## src/rtl/fp16_pkg.sv

```systemverilog
// Shared FP16 definitions for the multiplier front end: field widths,
// exponent bias, flag bit positions and the unpacked-operand record.
package fp16_pkg;

   localparam int FP_W       = 16;
   localparam int EXP_W      = 5;
   localparam int FRAC_W     = 10;
   localparam int MANT_W     = FRAC_W + 1;        // hidden one restored
   localparam int EXP_BIAS   = 15;

   localparam int PP_LO_W    = MANT_W + 6;        // ma * mb[5:0]
   localparam int PP_HI_W    = MANT_W + 5;        // ma * mb[10:6]
   localparam int PROD_W     = 2 * MANT_W;        // full 22-bit product
   localparam int MANT_OUT_W = 20;
   localparam int EXP_OUT_W  = 6;
   localparam int FLAG_W     = 4;

   // Bit positions inside flags = {nan, inf, zero, uflow}
   localparam int FLAG_NAN   = 3;
   localparam int FLAG_INF   = 2;
   localparam int FLAG_ZERO  = 1;
   localparam int FLAG_UFLOW = 0;

   // Subtracting one less than the bias keeps the exponent aligned with a
   // product whose leading one sits at bit 18 (1.x) or bit 19 (2.x or more).
   localparam logic signed [6:0] EXP_OFFSET = 7'(EXP_BIAS - 1);

   typedef struct packed {
      logic              sign;
      logic [EXP_W-1:0]  exp;
      logic [MANT_W-1:0] mant;
      logic              is_zero;
      logic              is_inf;
      logic              is_nan;
   } fp16_unpacked_t;

endpackage

```

## src/rtl/fp16_unpack.sv

```systemverilog
// Combinational FP16 operand unpack: splits the fields, restores the hidden
// one and classifies the operand. Subnormals flush to zero.
module fp16_unpack
   import fp16_pkg::*;
(
   input  logic [FP_W-1:0] op_i,
   output fp16_unpacked_t  unp_o
);

   logic [EXP_W-1:0]  exp_field;
   logic [FRAC_W-1:0] frac_field;

   assign exp_field  = op_i[FP_W-2 -: EXP_W];
   assign frac_field = op_i[FRAC_W-1:0];

   // Field split and classification of one operand
   always_comb begin
      unp_o.sign    = op_i[FP_W-1];
      unp_o.exp     = exp_field;
      unp_o.mant    = {1'b1, frac_field};
      unp_o.is_zero = (exp_field == '0);
      unp_o.is_inf  = (exp_field == '1) && (frac_field == '0);
      unp_o.is_nan  = (exp_field == '1) && (frac_field != '0);
   end

endmodule

```

## src/rtl/fp16_mult_front_pipelined.sv

```systemverilog
// FP16 multiplier front end, three stages with fixed latency 3:
//   S1 unpack/classify/exponent, S2 split partial products, S3 sum and output.
// The whole pipe advances together whenever the output is empty or drained,
// so a stalled output freezes every stage and bubbles travel like data.
// Only N = 16 is supported.
module fp16_mult_front_pipelined
   import fp16_pkg::*;
#(
   parameter int N = 16
) (
   input  logic                  clk,
   input  logic                  rst_n,
   input  logic                  in_valid,
   output logic                  in_ready,
   input  logic [N-1:0]          a,
   input  logic [N-1:0]          b,
   output logic                  out_valid,
   input  logic                  out_ready,
   output logic                  sign_out,
   output logic [MANT_OUT_W-1:0] mant_product,
   output logic [EXP_OUT_W-1:0]  exp_sum,
   output logic [FLAG_W-1:0]     flags
);

   logic advance;

   // S1 combinational signals
   fp16_unpacked_t          unp_a, unp_b;
   logic signed [6:0]       e7;
   logic                    s1_sign_d;
   logic [EXP_OUT_W-1:0]    s1_exp_d;
   logic [FLAG_W-1:0]       s1_flags_d;

   // S1 registers
   logic                    s1_valid_q;
   logic                    s1_sign_q;
   logic [MANT_W-1:0]       s1_ma_q, s1_mb_q;
   logic [EXP_OUT_W-1:0]    s1_exp_q;
   logic [FLAG_W-1:0]       s1_flags_q;

   // S2 next-state and registers
   logic [PP_LO_W-1:0]      s2_pp_lo_d;
   logic [PROD_W-1:0]       s2_pp_hi_d;
   logic                    s2_valid_q;
   logic                    s2_sign_q;
   logic [PP_LO_W-1:0]      s2_pp_lo_q;
   logic [PROD_W-1:0]       s2_pp_hi_q;
   logic [EXP_OUT_W-1:0]    s2_exp_q;
   logic [FLAG_W-1:0]       s2_flags_q;

   // S3 next-state and output registers
   logic [PROD_W-1:0]       p22;
   logic [MANT_OUT_W-1:0]   s3_mant_d;
   logic                    s3_valid_q;
   logic                    s3_sign_q;
   logic [MANT_OUT_W-1:0]   s3_mant_q;
   logic [EXP_OUT_W-1:0]    s3_exp_q;
   logic [FLAG_W-1:0]       s3_flags_q;

   assign advance  = !s3_valid_q || out_ready;
   assign in_ready = advance;

   fp16_unpack u_unpack_a (.op_i(a), .unp_o(unp_a));
   fp16_unpack u_unpack_b (.op_i(b), .unp_o(unp_b));

   // S1: sign, flag priority and exponent sum; special results force exp to 0
   always_comb begin
      // NOTE: every always_comb output gets a default first so no path can
      // leave it unassigned and infer a latch.
      s1_flags_d = '0;
      s1_exp_d   = '0;
      s1_sign_d  = unp_a.sign ^ unp_b.sign;
      e7         = $signed({2'b00, unp_a.exp}) + $signed({2'b00, unp_b.exp})
                   - EXP_OFFSET;

      if (unp_a.is_nan || unp_b.is_nan ||
          (unp_a.is_inf && unp_b.is_zero) || (unp_a.is_zero && unp_b.is_inf)) begin
         s1_flags_d[FLAG_NAN] = 1'b1;
      end else if (unp_a.is_inf || unp_b.is_inf) begin
         s1_flags_d[FLAG_INF] = 1'b1;
      end else if (unp_a.is_zero || unp_b.is_zero) begin
         s1_flags_d[FLAG_ZERO] = 1'b1;
      end else if (e7 <= 7'sd0) begin
         s1_flags_d[FLAG_UFLOW] = 1'b1;
      end else begin
         s1_exp_d = e7[EXP_OUT_W-1:0];
      end
   end

   // S1 register stage
   always_ff @(posedge clk or negedge rst_n) begin
      // NOTE: datapath registers are reset too, because outputs must read
      // zero while reset is held, not only the valid bits.
      if (!rst_n) begin
         s1_valid_q <= 1'b0;
         s1_sign_q  <= 1'b0;
         s1_ma_q    <= '0;
         s1_mb_q    <= '0;
         s1_exp_q   <= '0;
         s1_flags_q <= '0;
      end else if (advance) begin
         // NOTE: non-blocking assignments so every stage samples the values
         // its predecessor held before this edge.
         s1_valid_q <= in_valid;
         s1_sign_q  <= s1_sign_d;
         s1_ma_q    <= unp_a.mant;
         s1_mb_q    <= unp_b.mant;
         s1_exp_q   <= s1_exp_d;
         s1_flags_q <= s1_flags_d;
      end
   end

   // S2: split multiply into a low 6-bit and a high 5-bit slice of mb
   always_comb begin
      logic [PP_HI_W-1:0] pp_hi_raw;
      s2_pp_lo_d = {{(PP_LO_W-MANT_W){1'b0}}, s1_ma_q} *
                   {{(PP_LO_W-6){1'b0}}, s1_mb_q[5:0]};
      pp_hi_raw  = {{(PP_HI_W-MANT_W){1'b0}}, s1_ma_q} *
                   {{(PP_HI_W-5){1'b0}}, s1_mb_q[10:6]};
      s2_pp_hi_d = {pp_hi_raw, 6'b0};
   end

   // S2 register stage
   always_ff @(posedge clk or negedge rst_n) begin
      if (!rst_n) begin
         s2_valid_q <= 1'b0;
         s2_sign_q  <= 1'b0;
         s2_pp_lo_q <= '0;
         s2_pp_hi_q <= '0;
         s2_exp_q   <= '0;
         s2_flags_q <= '0;
      end else if (advance) begin
         s2_valid_q <= s1_valid_q;
         s2_sign_q  <= s1_sign_q;
         s2_pp_lo_q <= s2_pp_lo_d;
         s2_pp_hi_q <= s2_pp_hi_d;
         s2_exp_q   <= s1_exp_q;
         s2_flags_q <= s1_flags_q;
      end
   end

   // S3: sum partials, truncate two LSBs, zero the mantissa for any flag
   always_comb begin
      p22       = {{(PROD_W-PP_LO_W){1'b0}}, s2_pp_lo_q} + s2_pp_hi_q;
      s3_mant_d = (|s2_flags_q) ? '0 : p22[PROD_W-1:2];
   end

   // S3 output register stage
   always_ff @(posedge clk or negedge rst_n) begin
      if (!rst_n) begin
         s3_valid_q <= 1'b0;
         s3_sign_q  <= 1'b0;
         s3_mant_q  <= '0;
         s3_exp_q   <= '0;
         s3_flags_q <= '0;
      end else if (advance) begin
         s3_valid_q <= s2_valid_q;
         s3_sign_q  <= s2_sign_q;
         s3_mant_q  <= s3_mant_d;
         s3_exp_q   <= s2_exp_q;
         s3_flags_q <= s2_flags_q;
      end
   end

   assign out_valid    = s3_valid_q;
   assign sign_out     = s3_sign_q;
   assign mant_product = s3_mant_q;
   assign exp_sum      = s3_exp_q;
   assign flags        = s3_flags_q;

endmodule

```

## config.mk

```make
export PLATFORM = ihp-sg13g2
export DESIGN_NAME = fp16_mult_front_pipelined
export DESIGN_NICKNAME = d
export VERILOG_FILES = /design/src/rtl/fp16_pkg.sv /design/src/rtl/fp16_unpack.sv /design/src/rtl/fp16_mult_front_pipelined.sv
export SDC_FILE = /design/constraint.sdc
export NUM_CORES = 1
export LEC_CHECK = 0
export BUFFER_PORTS_ARGS = -buffer_cell sg13g2_buf_2
export CORE_ASPECT_RATIO = 0.6
export CORE_MARGIN = 24
export CORE_UTILIZATION = 23
export DETAILED_ROUTE_END_ITERATION = 7
export GPL_ROUTABILITY_DRIVEN = 0
export SETUP_SLACK_MARGIN = 0.05
export SLEW_MARGIN = 10
export SYNTH_ARGS = -nofsm -noshare
export SYNTH_HDL_FRONTEND = slang
export SYNTH_SLANG_ARGS = --single-unit
```

## constraint.sdc

```tcl
create_clock -name clk -period 3.64 [get_ports clk]
set_clock_uncertainty 0.2 [all_clocks]
set_input_delay 0.364 -clock clk [delete_from_list [all_inputs] [get_ports clk]]
set_output_delay 0.364 -clock clk [all_outputs]
set_load 0.01 [all_outputs]
```

== Yosys cells after proc, flatten, opt, wreduce, memory -nomap -nowiden ==
Index checks and enable logic that the tools add are counted.

* Logic and storage cells: 58
* Flip-flop bits (word level): 111

* $add $sub $neg: 3
* Multiplexer cells: 12
* Reductions and logical operators: 20
* Bitwise operators: 1
* Order comparisons: 1
* Eq/ne operators: 2
* $mul: 2

{| class="wikitable"
|+ Operators by type and width
! cell !! count
|-
| 2-to-1 mux 6 bit || 4
|-
| adder 17 x 22 -> 22 bit || 1
|-
| logical NOT 10 bit || 2
|-
| 2-to-1 mux 20 bit || 1
|-
| nonzero test 10 bit || 2
|-
| multiplier 11 x 6 -> 17 bit || 1
|-
| multiplier 11 x 5 -> 16 bit || 1
|-
| equality test 5 bit (second input constant) || 2
|-
| logical NOT 5 bit || 2
|-
| less-or-equal comparator 7 x 1 -> 1 bit (second input constant) || 1
|-
| subtractor 6 x 4 -> 7 bit (second input constant) || 1
|-
| adder 5 x 5 -> 6 bit || 1
|-
| logical AND 1 bit || 6
|-
| logical OR 1 bit || 6
|-
| 2-to-1 mux 1 bit || 5
|-
| OR reduction 4 bit || 1
|-
| 2-to-1 mux 3 bit || 1
|-
| 2-to-1 mux 2 bit || 1
|-
| logical NOT 1 bit || 1
|-
| bitwise XOR 1 bit || 1
|}

== Longest topological paths before layout ==
Gate-level depths: netlist (run 1).

* Word-level depth: 7
* Mapped depth: 18
* Gate-level depth less buffers: 13

== Cells and area by module ==
A second synthesis (run 1) with hierarchy kept.

* Cell total of the unflattened synthesis: 1354
* Area total of the unflattened synthesis: 17690.9 µm²

{| class="wikitable"
|+ By module, submodules not included
! module !! area an instance (µm²) !! seq. area each (µm²) !! instances !! cells each
|-
| fp16_mult_front_pipelined || 17197.4 || 5339.8 || 1 || 1298
|-
| fp16_unpack || 246.8 || 0.0 || 2 || 28
|}

== Worst setup path before layout (run 1) ==
OpenSTA, ideal clock, no wires.

* Kind: register to register
* Start point: reg s1_mb_q[0]
* End point: reg s2_pp_lo_q[15]
* Stages on the path, launching flop included: 15
* Path buffers: 1
* Data arrival time: 2.151 ns
* Slack: 1.171 ns
* Cells stage by stage: dfrbpq_1 > buf_8 > nand2_1 > xor2_1 > xor2_1 > xnor2_1 > xnor2_1 > o21ai_1 > a21oi_1 > or4_1 > nor4_1 > nor3_2 > a221oi_1 > mux2_1 > nand2_1

* Longest elaborated chain between the ends: 1

{| class="wikitable"
|+ Ends and longest elaborated chain
! what !! RTL line !! source
|-
| from (decl) || fp16_mult_front_pipelined.sv:37 || <nowiki>logic [MANT_W-1:0] s1_ma_q, s1_mb_q;</nowiki>
|-
| from (signal assigned) || fp16_mult_front_pipelined.sv:107 || <nowiki>s1_mb_q <= unp_b.mant;</nowiki>
|-
| multiplier 11 x 6 -> 17 bit || fp16_mult_front_pipelined.sv:116 || <nowiki>s2_pp_lo_d = {{(PP_LO_W-MANT_W){1'b0}}, s1_ma_q} *</nowiki>
|-
| to (signal assigned) || fp16_mult_front_pipelined.sv:135 || <nowiki>s2_pp_lo_q <= s2_pp_lo_d;</nowiki>
|-
| to (decl) || fp16_mult_front_pipelined.sv:46 || <nowiki>logic [PP_LO_W-1:0] s2_pp_lo_q;</nowiki>
|}

No other way between the ends.
A chain may end at the register's enable or synchronous reset.

== Final worst setup path (run 1) ==
* Start point: reg s1_mb_q[5]
* End point: reg s2_pp_lo_q[15]

The elaborated chain is that of the path after synthesis.

==> results of run 1 <==
## cell type report
type                       count  share of cell area (%)
timing repair buffer         177                   7.478
clock buffer                  17                   4.090
inverter                      52                   1.511
sequential                   108                   28.06
clock inverter                 4                  0.1155
multi-input combinational   1076                   58.74
## worst max-delay path: cells and delay by family, from the launching register on
kind	cells	cell delay [ps]
multiplexers	1	200
XOR/XNOR	2	430
AO/OA/AOI/OAI	5	920
buffers and inverters	2	410
AND/OR/NAND/NOR	4	680
flip-flops	1	230
## metrics by stage
step | worst slack [ps] | hold slack [ps]
2_1_floorplan | 1171 | 62.05
3_3_place_gp | 603.9 | 72.76
3_5_place_dp | 519.6 | 78.22
4_1_cts | 470.6 | 82.05
5_1_grt | 113.7 | 63.22
6_report | 430.8 | 80.36
## path summary, 6_finish.rpt
kind	startpoint	endpoint	slack, ps
min in group asynchronous	rst_n	s1_mb_q[0]$_DFFE_PN0P_	360
worst max register to register	s1_mb_q[5]$_DFFE_PN0P_	s2_pp_lo_q[15]$_DFFE_PN0P_	430
worst min-delay path	s2_valid_q$_DFFE_PN0P_	out_valid$_DFFE_PN0P_	80
worst max-delay path	s1_mb_q[5]$_DFFE_PN0P_	s2_pp_lo_q[15]$_DFFE_PN0P_	430
worst min register to register	s2_valid_q$_DFFE_PN0P_	out_valid$_DFFE_PN0P_	80
max in group asynchronous	rst_n	s2_flags_q[2]$_DFFE_PN0P_	2120
## cell families after synthesis
logic type,share of synthesized area (%)
xor+xnor,15.37
buf+inv,7.809
simple gates,25.95
flops,29.81
compound gates,17.28
mux,3.782
## power by group through the flow
stage,clock (uW),combinational [uW],sequential [uW]
detailed placement,0,4290,2500
global route,1110,4800,2520
CTS,1060,4320,2490
global placement,0,4190,2490
floorplan,0,3440,2390
finish,1040,4310,2480
## flip-flops by register name, indices dropped and copies added (netlist names)
signal / flops
s2_flags_q: 4
s1_ma_q: 11
s1_sign_q: 1
s1_valid_q: 1
s1_exp_q: 6
flags: 4
s1_mb_q: 10
mant_product: 20
s2_exp_q: 6
s2_pp_lo_q: 15
s2_sign_q: 1
sign_out: 1
out_valid: 1
s1_flags_q: 4
s2_pp_hi_q: 16
s2_valid_q: 1
exp_sum: 6
## per-layer routing
metal,vias up,global-route usage (%)
Metal1,4787,-
Metal2,4156,10.63
Metal3,214,8.456
Metal4,4,0.1384
Metal5,-,0
## cell usage in the layout, fill, tap and decap left out, drive strengths merged
cell / Yosys / routed
nand2: 225 / 225
buf: 96 / 194
o21ai: 157 / 157
xnor2: 129 / 129
dfrbpq: 108 / 108
nor2: 86 / 86
a21oi: 69 / 69
xor2: 59 / 59
inv: 52 / 56
mux2: 37 / 37
a22oi: 35 / 35
nand3: 35 / 35
and2: 33 / 33
a21o: 28 / 28
nand2b: 28 / 28
nand4: 26 / 26
or2: 26 / 26
nor3: 24 / 24
a221oi: 19 / 19
nor4: 19 / 19
nor2b: 16 / 16
and3: 7 / 7
and4: 5 / 5
or4: 5 / 5
or3: 5 / 5
nand3b: 3 / 3
==> results.py, run 1 <==
metrics = {
    "status": {
        "status": "complete, but fails checks",
        "violations": "fanout limit",
    },
    "clock_network": {
        "clkTransAtPathRegs_ps": 30,
        "clk_latency_ps": 230,
        "cts_buffers": 17,
        "post_cts_resize_count": 0,
        "cts_max_level": 4,
        "cts_max_path_buffers": 2,
        "cts_root_buf": "buf_16",
        "cts_setup_buffers": 0,
        "cts_tree": "done",
        "cts.sinks": 108,
        "postCtsHoldBufs": 0,
    },
    "floorplan": {
        "core_region_area_sq_mm": 0.07590,
        "die_area_sq_mm": 0.1070,
        "io_pins": 69,
        "taps": 0,
        "die_w_um": 406.7,
        "rows": 56,
        "initial_utilization_pct": 23.39,
        "die_y_um": 263.2,
    },
    "worst_setup_path": {
        "required_ps": 3540,
        "endpoint_kind": "register",
        "crit_slowest_cell": "o21ai_1",
        "crit_chain": "buf_1 -> buf_1 -> a22oi_1 -> o21ai_1 -> xnor2_1 -> xnor2_1 -> o21ai_1 -> a21oi_1 -> or4_1 -> nor4_1 -> nor3_2 -> a221oi_1 -> mux2_1 -> nand2_1",
        "critPathLaunchType": "register",
        "arrival_ps": 3110,
        "rr_worst_depth": 14,
        "path_max_fanout": 8,
        "cp_slowest_stage_delay_ps": 270,
        "critPathKind": "reg2reg",
    },
    "timing": {
        "tightestPinTransition_ps": 394.4,
        "timing.final.crit_share_pct": 88.16,
        "slew_headroom_pct": 84.27,
        "drv_fanout": 1,
        "finalHoldViolCount": 0,
        "rsz0062_at_grt": "false",
        "fmax_ghz": 0.3116,
        "fin_crit_ps": 3209,
        "finalMaxSlewViolations": 0,
        "setup_tns_ps": 0,
        "setup_viol": 0,
    },
    "final_layout": {
        "final_util_pct": 24.84,
        "area_growth_pct": 6.204,
        "final_cell_count_no_fill": 1434,
        "multiInputGateArea_sq_mm": 0.01108,
        "drive_above_1_share_pct": 6.764,
        "n_fill_cell": 5330,
        "regArea_sq_mm": 0.005291,
        "nets": 1468,
        "diodes": 0,
        "postLayoutCellArea_sq_mm": 0.01885,
    },
    "route": {
        "vias_per_cell": 6.388,
        "wl_metal3_um": 18950,
        "wl_per_cell_um": 27.30,
        "dr_total_vias": 9161,
        "highest_layer": "Metal5",
        "routed-wl-metal4_um": 1038,
        "antenna_left": 0,
        "metal2_length_um": 19140,
        "firstDrtPassIters": 5,
        "totalWireLength_um": 39150,
        "drt_iter0_drc": 431,
        "remaining_drc_errors": 0,
    },
    "global_routing": {
        "grt_pass1_wl_um": 60910,
        "antenna_found_initial": 0,
        "grt_pass1_vias": 9375,
        "grt_max_degree": 17,
        "grt-ovfl-total": 0,
        "grt_use_total_pct": 4.755,
    },
    "synth": {
        "yosysWarnings": 1,
        "ys.flop_type": "dfrbpq_1",
        "yosys_register_bits": 108,
        "synth_area_sq_mm": 0.01775,
        "synth_cells": 1332,
        "synth.avg_cell_area_sq_um": 13.33,
        "ys_types": 35,
        "ys_seq_area_share_pct": 29.81,
        "synth.most_common_cell": "nand2_1",
        "syn_nets": 1368,
        "synth_common_cells": "nand2_1, o21ai_1, xnor2_1",
        "synth_top_cell_by_area": "dfrbpq_1",
        "synth_top_area_share_pct": 29.81,
        "synth_area_leaders": "dfrbpq_1, xnor2_1, nand2_1",
    },
    "placement": {
        "dpl_cell_area_sq_mm": 0.01806,
        "dp_hpwl_um": 32600,
        "portBuffers": 68,
        "place_inst": 1413,
    },
    "power_and_ir_drop": {
        "p_clk_share_pct": 13.3,
        "switching_share_pct": 39.80,
        "power_frac_comb_pct": 55.0,
        "p_per_area_mw_per_mm2": 415.1,
        "power_uw": 7826,
        "leakagePower_uw": 3.633,
        "p_sw_uw": 3114,
        "irDropWorstVdd_uv": 28180,
        "intPower_uw": 4708,
        "seqPwrFrac_pct": 31.7,
    },
    "min_path": {
        "hp-class": "reg2reg",
        "min_delay_path_depth": 1,
    },
    "run": {
        "max-cap-violations": 0,
    },
}
Power figures use the tool's default switching activity.
==> run 2: changes to the inputs <==
--- a/config.mk
+++ b/config.mk
@@ -9,6 +9,7 @@
 export CORE_ASPECT_RATIO = 0.6
 export CORE_MARGIN = 24
 export CORE_UTILIZATION = 23
+export CTS_BUF_LIST = sg13g2_buf_4
 export DETAILED_ROUTE_END_ITERATION = 7
 export GPL_ROUTABILITY_DRIVEN = 0
 export SETUP_SLACK_MARGIN = 0.05
==> run 2 against run 1 <==
Effect of this change: the flow still finishes with violations (fanout limit); clock power is 57% lower; flip-flop and latch count stayed put; worst hold slack worse by 42 ps; core utilization is 0.50 points lower; via count is 0.69% lower; maximum frequency is 0.23% higher; largest power group unchanged; worst setup slack better by 7.2 ps; critical path type unchanged; critical path depth stayed put; register-to-register slack hardly changed; combinational power hardly changed.
==> results.py, run 2 (synthesis gave the netlist of run 1 again) <==
metrics = {
    "worst_setup_path": {
        "endpoint_kind": "register",
        "cp_slowest_stage_delay_ps": 260,
        "critPathLaunchType": "register",
        "required_ps": 3640,
        "crit_slowest_cell": "o21ai_1",
        "cpLargestDelayFamily": "compound AO/OA/AOI/OAI gates",
        "path_max_fanout": 8,
        "crit_chain": "buf_1 -> buf_1 -> a22oi_1 -> o21ai_1 -> xnor2_1 -> xnor2_1 -> o21ai_1 -> a21oi_1 -> or4_1 -> nor4_1 -> nor3_2 -> a221oi_1 -> mux2_1 -> nand2_1",
        "arrival_ps": 3200,
        "critPathBufInv": 2,
        "critPathKind": "reg2reg",
    },
    "timing": {
        "setup_tns_ps": 0,
        "fin_ws_ps": 438.1,
        "drv_fanout": 1,
        "finalHoldViolCount": 0,
        "setup_viol": 0,
        "fin_hold_ws_ps": 38.85,
        "timing.final.crit_share_pct": 87.97,
        "finalMaxSlewViolations": 0,
        "fmax_ghz": 0.3123,
        "tightestPinTransition_ps": 399.6,
        "slew_headroom_pct": 84.06,
        "fin_crit_ps": 3202,
        "rsz0062_at_grt": "false",
    },
    "floorplan": {
        "initial_utilization_pct": 23.39,
        "die_area_sq_mm": 0.1070,
        "die_y_um": 263.2,
        "taps": 0,
        "rows": 56,
        "die_w_um": 406.7,
        "core_region_area_sq_mm": 0.07590,
        "io_pins": 69,
    },
    "clock_network": {
        "cts_max_level": 4,
        "cts.sinks": 108,
        "cts_root_buf": "buf_4",
        "cts_tree": "done",
        "cts_setup_buffers": 0,
        "clkTransAtPathRegs_ps": 60,
        "clk_latency_ps": 310,
        "cts_max_path_buffers": 2,
        "cts_buffers": 17,
    },
    "run": {
        "max-cap-violations": 0,
    },
    "status": {
        "status": "complete, but fails checks",
        "violations": "fanout limit",
    },
    "route": {
        "wl_metal3_um": 18950,
        "firstDrtPassIters": 5,
        "wl_per_cell_um": 27.13,
        "remaining_drc_errors": 0,
        "vias_per_cell": 6.305,
        "routed-wl-metal4_um": 947,
        "drt_iter0_drc": 442,
        "totalWireLength_um": 39150,
        "metal2_length_um": 19240,
        "dr_total_vias": 9098,
        "antenna_left": 0,
    },
    "power_and_ir_drop": {
        "p_per_area_mw_per_mm2": 391.3,
        "leakagePower_uw": 3.640,
        "irDropWorstVdd_uv": 23560,
    },
    "global_routing": {
        "grt.metal3_usage_pct": 8.500,
        "grt_max_degree": 17,
        "antenna_found_initial": 0,
        "grt_use_total_pct": 4.730,
        "grt_pass1_vias": 9367,
        "grt_util_metal4_pct": 0.09887,
        "metal2_usage_pct": 10.50,
        "grt.busiest_layer": "Metal2",
        "grt_pass1_wl_um": 60730,
        "grt-ovfl-total": 0,
    },
    "final_layout": {
        "diodes": 0,
        "multiInputGateArea_sq_mm": 0.01108,
        "n_fill_cell": 5372,
        "nets": 1477,
        "area_growth_pct": 4.078,
        "mostFrequentLayoutCells": "nand2_1, o21ai_1, xnor2_1, dfrbpq_1, buf_1",
        "layout_commonest_cell": "nand2_1",
        "drive_above_1_share_pct": 6.722,
        "largest_register_ffs": 20,
        "regArea_sq_mm": 0.005291,
    },
    "placement": {
        "pre_cts_slack_ps": 519.6,
        "dp_hpwl_um": 32600,
        "portBuffers": 68,
    },
    "min_path": {
        "hp-class": "in2reg",
    },
}
[run 2: cell count changes in the layout (fill, tap and decap cells not counted), sizes merged]
| cell | previous run | this run |
|---|---|---|
| dlygate4sd3 | 0 | 9 |
[run 2: report_power, final]
group          internal, uW  switching (uW)
combinational          1800            2510
sequential             2220             243
clock                   175             270
total                  4200            3030
[run 2: layout make-up]
class,count,area share [%]
inverters,52,1.542
clock inverters,4,0.1178
multi-input cells,1076,59.94
flip-flops and latches,108,28.64
clock buffers,17,1.336
repair buffers,186,8.426
[run 2: worst paths after layout]
kind / cells after the start / startpoint / end / slack (ps)
worst min register to register: 1 / s2_valid_q$_DFFE_PN0P_ / out_valid$_DFFE_PN0P_ / 90
worst min-delay path: 3 / a[2] / s1_ma_q[2]$_DFFE_PN0P_ / 40
worst max register to register: 14 / s1_mb_q[5]$_DFFE_PN0P_ / s2_pp_lo_q[15]$_DFFE_PN0P_ / 440
worst max-delay path: 14 / s1_mb_q[5]$_DFFE_PN0P_ / s2_pp_lo_q[15]$_DFFE_PN0P_ / 440
max in group asynchronous: 5 / rst_n / flags[1]$_DFFE_PN0P_ / 2190
min in group asynchronous: 2 / rst_n / s1_mb_q[0]$_DFFE_PN0P_ / 260
[run 2: per-stage QoR]
stage,std cells,power [uW],utilization (%),instance area [sq um]
global placement,1413,6672,23.80,18060
finish,1443,7229,24.34,18480
global route,1443,7823,24.34,18480
detailed placement,1413,6785,23.80,18060
CTS,1438,7253,24.24,18390
floorplan,1332,5837,-,17750
[run 2: timing repair]
action                                 CTS  global route
endpoints found under the hold margin    4             5
hold buffers                             4             5
resized for setup                        0             0
[run 2: worst min-delay path, delay by kind of cell]
family	cells	cell delay, ps
AO/OA/AOI/OAI	1	50
buffers and inverters	1	60
AND/OR/NAND/NOR	1	30
[run 2: metal layers]
| metal | up-vias | part of all wire, % |
|---|---|---|
| Metal1 | 4804 | - |
| Metal2 | 4122 | 49 |
| Metal4 | 2 | 2.4 |
| Metal3 | 170 | 48 |
| Metal5 | - | 0.026 |
